<file path="src/rtl/hamming74_serial_decoder_pkg.sv">
// Shared Hamming(7,4) definitions used by the encoder and the serial decoder.
// Codeword vectors are indexed so that bit i holds channel position i+1.
package hamming74_serial_decoder_pkg;

  localparam int unsigned HAM_N = 7;
  localparam int unsigned HAM_K = 4;

  typedef enum logic [1:0] {
    StIdle,
    StLoad,
    StShift
  } out_state_e;

  function automatic logic [2:0] ham74_syndrome(input logic [HAM_N-1:0] cw);
    logic [2:0] s;
    s[0] = cw[0] ^ cw[2] ^ cw[4] ^ cw[6];
    s[1] = cw[1] ^ cw[2] ^ cw[5] ^ cw[6];
    s[2] = cw[3] ^ cw[4] ^ cw[5] ^ cw[6];
    return s;
  endfunction

  // Returns {d1, d2, d3, d4} so d1 (position 3) is the first bit sent out.
  function automatic logic [HAM_K-1:0] ham74_extract(input logic [HAM_N-1:0] cw);
    return {cw[2], cw[4], cw[5], cw[6]};
  endfunction

endpackage

</file>
<file path="src/rtl/hamming74_serial_decoder_corrector.sv">
// Combinational syndrome computation and single-bit correction of one codeword.
// With CORRECT_EN = 0 the syndrome is still produced but the data bits pass raw.
module hamming74_syndrome_corrector
  import hamming74_serial_decoder_pkg::*;
#(
  parameter bit CORRECT_EN = 1'b1
) (
  input  logic [HAM_N-1:0] codeword,
  output logic [HAM_K-1:0] data,
  output logic [2:0]       syndrome
);

  logic [HAM_N-1:0] flip_mask;
  logic [HAM_N-1:0] fixed_word;

  always_comb begin
    syndrome  = ham74_syndrome(codeword);
    flip_mask = '0;
    // The syndrome value is the 1-based position of the single flipped bit.
    if (CORRECT_EN && (syndrome != 3'd0)) begin
      flip_mask[syndrome - 3'd1] = 1'b1;
    end
    fixed_word = codeword ^ flip_mask;
    data       = ham74_extract(fixed_word);
  end

endmodule

</file>
<file path="src/rtl/hamming74_serial_decoder.sv">
// Serial Hamming(7,4) decoder: gathers 7 valid channel bits, corrects one error,
// and replays the 4 data bits on consecutive cycles with a per-word error pulse.
module hamming74_serial_decoder
  import hamming74_serial_decoder_pkg::*;
#(
  parameter bit          CORRECT_EN    = 1'b1,
  parameter int unsigned ERR_CNT_WIDTH = 16
) (
  input  logic                     CLK,
  input  logic                     RESET_N,
  input  logic                     DATA_IN,
  input  logic                     DATA_IN_VALID,
  output logic                     DATA_OUT,
  output logic                     DATA_OUT_VALID,
  output logic                     WORD_ERR,
  output logic [ERR_CNT_WIDTH-1:0] ERR_CNT
);

  logic [2:0]               bit_cnt_q;
  logic [HAM_N-1:0]         cw_q;
  logic                     word_done_q;
  logic [HAM_K-1:0]         hold_q;
  logic                     word_err_q;
  logic [ERR_CNT_WIDTH-1:0] err_cnt_q;
  out_state_e               state_q, state_d;
  logic [1:0]               idx_q, idx_d;

  logic [HAM_K-1:0]         corr_data;
  logic [2:0]               syndrome;
  logic                     last_bit;

  hamming74_syndrome_corrector #(
    .CORRECT_EN (CORRECT_EN)
  ) u_corrector (
    .codeword (cw_q),
    .data     (corr_data),
    .syndrome (syndrome)
  );

  assign last_bit = (bit_cnt_q == 3'(HAM_N - 1));

  // Bits shift in from the top, so after 7 shifts position 1 sits at cw_q[0].
  always_ff @(posedge CLK or negedge RESET_N) begin
    if (!RESET_N) begin
      bit_cnt_q   <= 3'd0;
      cw_q        <= '0;
      word_done_q <= 1'b0;
    end else begin
      word_done_q <= DATA_IN_VALID && last_bit;
      if (DATA_IN_VALID) begin
        cw_q      <= {DATA_IN, cw_q[HAM_N-1:1]};
        bit_cnt_q <= last_bit ? 3'd0 : bit_cnt_q + 3'd1;
      end
    end
  end

  always_ff @(posedge CLK or negedge RESET_N) begin
    if (!RESET_N) begin
      hold_q     <= '0;
      word_err_q <= 1'b0;
      err_cnt_q  <= '0;
    end else begin
      word_err_q <= 1'b0;
      if (word_done_q) begin
        hold_q     <= corr_data;
        word_err_q <= (syndrome != 3'd0);
        if ((syndrome != 3'd0) && (err_cnt_q != {ERR_CNT_WIDTH{1'b1}})) begin
          err_cnt_q <= err_cnt_q + ERR_CNT_WIDTH'(1);
        end
      end
    end
  end

  always_ff @(posedge CLK or negedge RESET_N) begin
    if (!RESET_N) begin
      state_q <= StIdle;
      idx_q   <= 2'd0;
    end else begin
      state_q <= state_d;
      idx_q   <= idx_d;
    end
  end

  always_comb begin
    state_d = state_q;
    idx_d   = idx_q;
    unique case (state_q)
      StIdle: ;
      StLoad: begin
        state_d = StShift;
        idx_d   = 2'd0;
      end
      StShift: begin
        if (idx_q < 2'd3) begin
          idx_d = idx_q + 2'd1;
        end else begin
          state_d = StIdle;
        end
      end
      default: state_d = StIdle;
    endcase
    // A completed word always restarts the burst, even mid-shift.
    if (word_done_q) begin
      state_d = StLoad;
    end
  end

  always_comb begin
    DATA_OUT_VALID = 1'b0;
    DATA_OUT       = 1'b0;
    if (state_q == StShift) begin
      DATA_OUT_VALID = 1'b1;
      DATA_OUT       = hold_q[2'd3 - idx_q];
    end
    WORD_ERR = word_err_q;
    ERR_CNT  = err_cnt_q;
  end

endmodule

</file>
<file path="config.mk">
export PLATFORM = asap7
export DESIGN_NAME = hamming74_serial_decoder
export DESIGN_NICKNAME = d
export VERILOG_FILES = /design/src/rtl/hamming74_serial_decoder_pkg.sv /design/src/rtl/hamming74_serial_decoder_corrector.sv /design/src/rtl/hamming74_serial_decoder.sv
export SDC_FILE = /design/constraint.sdc
export NUM_CORES = 1
export LEC_CHECK = 0
export BUFFER_PORTS_ARGS = -buffer_cell BUFx2_ASAP7_75t_R
export CAP_MARGIN = 5
export CORE_MARGIN = 1.5
export CORE_UTILIZATION = 40
export CORNER = TC
export DETAILED_ROUTE_END_ITERATION = 10
export GPL_TIMING_DRIVEN = 0
export MAX_ROUTING_LAYER = M5
export PLACE_DENSITY = 0.71
export SYNTH_ARGS = -nofsm -noshare
export SYNTH_HDL_FRONTEND = slang
export SYNTH_HIERARCHICAL = 1
export SYNTH_MINIMUM_KEEP_SIZE = 0
export SYNTH_SLANG_ARGS = --single-unit
</file>
<file path="constraint.sdc">
# times in ps, capacitances in fF
create_clock -name CLK -period 320 [get_ports CLK]
set_clock_uncertainty 15 [all_clocks]
set_input_delay 64 -clock CLK [delete_from_list [all_inputs] [get_ports CLK]]
set_output_delay 64 -clock CLK [all_outputs]
set_load 2 [all_outputs]
</file>
==> flow_summary.toml <==
[routing]
vias = 1901
first_iter_violations = 29
wl_per_cell_um = 1.39
drt-m2-wl_um = 195
postRouteAntennaNets = 0
drtPass1Iterations = 2
viasPerCell = 5.64
wl_um = 470
wl_m3_um = 230
drc_errors = 0
route.m4.wl_um = 33

[job]
maxCapViolations = 0

[clocking]
tritoncts = "done"
insertion_delay_ps = 54
cts_root_buffer = "BUFx2"
htreeDepth = 2
ctsHoldBuffers = 0
cts-buffers-inserted = 5
clockBufferDepth = 2
path_clk_slew_ps = 36
cts_sinks = 36

[synth]
ys_warn_count = 33
synth_top_area_share_pct = 47.9
syn-cell-area_um2 = 28.5
synth_cells = 193
ys_types = 29
ys_seq_area_share_pct = 47.9
ys_ff_latch = 36
synth_top_area_cell = "DFFASRHQNx1"
avgSynthCellArea_um2 = 0.148
yosys-top-cells-area = "DFFASRHQNx1, INVx1, XNOR2x1"

[floorplan]
core_um2 = 68.2
io_pins = 23
dieArea_um2 = 131
start_util_pct = 41.8
die_w_um = 11.4
rows = 30
die_h_um = 11.4

[pwr]
vdd_drop_max_v = 0.00261
p_leak_uw = 0.0257
power.density_mw_per_mm2 = 11300

[worst_setup_path]
crit_slowest_cell = "DFFASRHQNx1"
r2r_end = "ERR_CNT[11]$_DFFE_PN0P_"
path_max_fanout = 4
r2r_slack_ps = -6
critPathTopFamily = "simple AND/OR/NAND/NOR gates"
arrival_ps = 347
start_kind = "flop"
worst-path-buf-inv = 2
worstPathCellList = "INVx2 -> XNOR2x1 -> XNOR2x1 -> INVx2 -> NOR3x2 -> OR4x1 -> OR4x1 -> AOI21x1"
cp-end-kind = "flop"
critPathMaxStageDelay_ps = 68
rr_startpoint = "cw_q[6]$_DFFE_PN0P_"
criticalPathCategory = "flop to flop"
reg2reg_depth = 8
required_ps = 341

[global_routing]
grt_pass1_wl_um = 807
grt-ovfl-total = 0
grt_max_degree = 37
grt_pass1_vias = 1802
track_usage_pct = 5.99

[sta]
finalHoldViolCount = 0
hold_ws_ps = 18.4
relSlewSlack_pct = 51.2
drv_slew = 0
period_share_pct = 102
finalWorstSetupSlack_ps = -6.06
fmax_mhz = 3070
rsz0062_at_grt = "yes"
fin_crit_ps = 326
final-setup-viol-count = 4
worst_slew_pin_slew_ps = 156

[outcome]
status = "complete, but fails checks"
violations = "negative setup slack"

[placement]
dpl.cell_count = 309
place_congestion = 0.558
hpwl_um = 336
port-buffer-count = 21

[hold_path]
hold_path.class = "input port to async pin"

[final_layout]
antennaDiodeCount = 0
fin_cells = 337
synthToLayoutAreaGrowth_pct = 27.4
drive_gt1_share_pct = 33.9
layout.nets = 280
n_fill_cell = 366
[worst register-to-register path, stage by stage (launching register included)]
cell and delay (ps):
DFFASRHQNx1 68, INVx2 18, XNOR2x1 32, XNOR2x1 30, INVx2 16, NOR3x2 20, OR4x1 48, OR4x1 47
AOI21x1 15
[flip-flops by register name, summed over array words and instances, names as in the netlist]
register / flops
ERR_CNT: 16
cw_q: 7
hold_q: 4
bit_cnt_q: 3
idx_q: 2
state_q: 2
WORD_ERR: 1
word_done_q: 1
[worst max-delay path by stage]
stage / from / to / slack, ps / cells after the start
2_1_floorplan: cw_q[5]$_DFFE_PN0P_ / ERR_CNT[10]$_DFFE_PN0P_ / -7 / 8
3_5_place_dp: cw_q[5]$_DFFE_PN0P_ / ERR_CNT[11]$_DFFE_PN0P_ / -21 / 8
4_1_cts: cw_q[6]$_DFFE_PN0P_ / ERR_CNT[10]$_DFFE_PN0P_ / -2 / 8
3_3_place_gp: cw_q[4]$_DFFE_PN0P_ / ERR_CNT[10]$_DFFE_PN0P_ / -20 / 8
6_report: cw_q[6]$_DFFE_PN0P_ / ERR_CNT[11]$_DFFE_PN0P_ / -6 / 8
5_1_grt: cw_q[6]$_DFFE_PN0P_ / ERR_CNT[11]$_DFFE_PN0P_ / -15 / 8
[logic make-up after synthesis]
logic type,share of synthesized area (%)
and+or+nand+nor,19.6
buffers and inverters,6.85
DFF,47.9
AOI/OAI and AO/OA,12.1
xor gates and xnor gates,13.0
adders and majority gates,0.460
other,0.153
[cell usage in the layout, fill, tap and decap left out, drive strengths merged]
cell,instances
OA211,3
XOR2,5
AND5,1
AO21,11
NOR3,2
AND3,7
TIEHI,36
AOI21,4
OR4,10
OAI21,4
DFFASRHQN,36
AND2,7
NAND3,1
NAND2,13
MAJ,1
AOI211,1
OR5,2
INV,40
AND4,2
BUF,51
XNOR2,17
NOR2,5
OR3,8
OA21,10
[metal layers]
layer	global-route usage (%)	part of all wire (%)
M7	-	0
M6	-	0
M5	1.20	2.1
M4	1.91	7.0
M3	8.87	49
M2	10.5	41
[metrics by stage]
stage / setup TNS [ps] / setup WS (ps) / utilization (%) / cell area (um2) / total power [uW]
5_1_grt: -81.7 / -15.5 / 53.2 / 36.3 / 428
3_3_place_gp: -108 / -20.4 / 48.9 / 33.4 / 307
6_report: -15.0 / -6.06 / 53.2 / 36.3 / 411
4_1_cts: -4.41 / -1.89 / 52.4 / 35.8 / 406
2_1_floorplan: -13.8 / -6.90 / - / 30.1 / 287
3_5_place_dp: -115 / -21.2 / 48.9 / 33.4 / 309
[area by class of cell]
cell class / instances / area, um2 / share of cell area (%)
plain buffers: 3 / 0.219 / 0.602
clock buffers: 7 / 0.714 / 1.97
clock inverters: 1 / 0.0729 / 0.201
inverters: 39 / 1.79 / 4.94
multi-input cells: 114 / 13.2 / 36.3
flip-flops and latches: 36 / 13.6 / 37.6
well taps: 60 / 1.75 / 4.82
tie cells: 36 / 1.57 / 4.34
repair buffers: 41 / 3.35 / 9.24
[Yosys cell counts (all sizes together)]
cell and number:
AOI211 1, MAJ 1, OR3 8, AND5 1, XNOR2 17, BUF 3
OA211 3, NOR2 5, OA21 10, AO21 11, OR4 10, NOR3 2
OR5 2, AND2 7, NAND2 13, NAND3 1, OAI21 4, XOR2 5
AND3 7, DFFASRHQN 36, AND4 2, TIEHI 1, INV 39, AOI21 4
[repair_timing]
item / in CTS / in global routing
setup buffers: 15 / 5
hold endpoints to repair: 0 / 0
endpoints found under the setup margin: 12 / 13
resized for setup: 2 / 3
pin swaps: 8 / 7
cloned: 0 / 0
[power by group]
group	switching, uW	leakage, uW	internal, uW
combinational	79.6	0.0191	86.1
sequential	26.3	0.00575	136
clock	45.2	0.000895	38.0
Power figures use the tool's default switching activity.
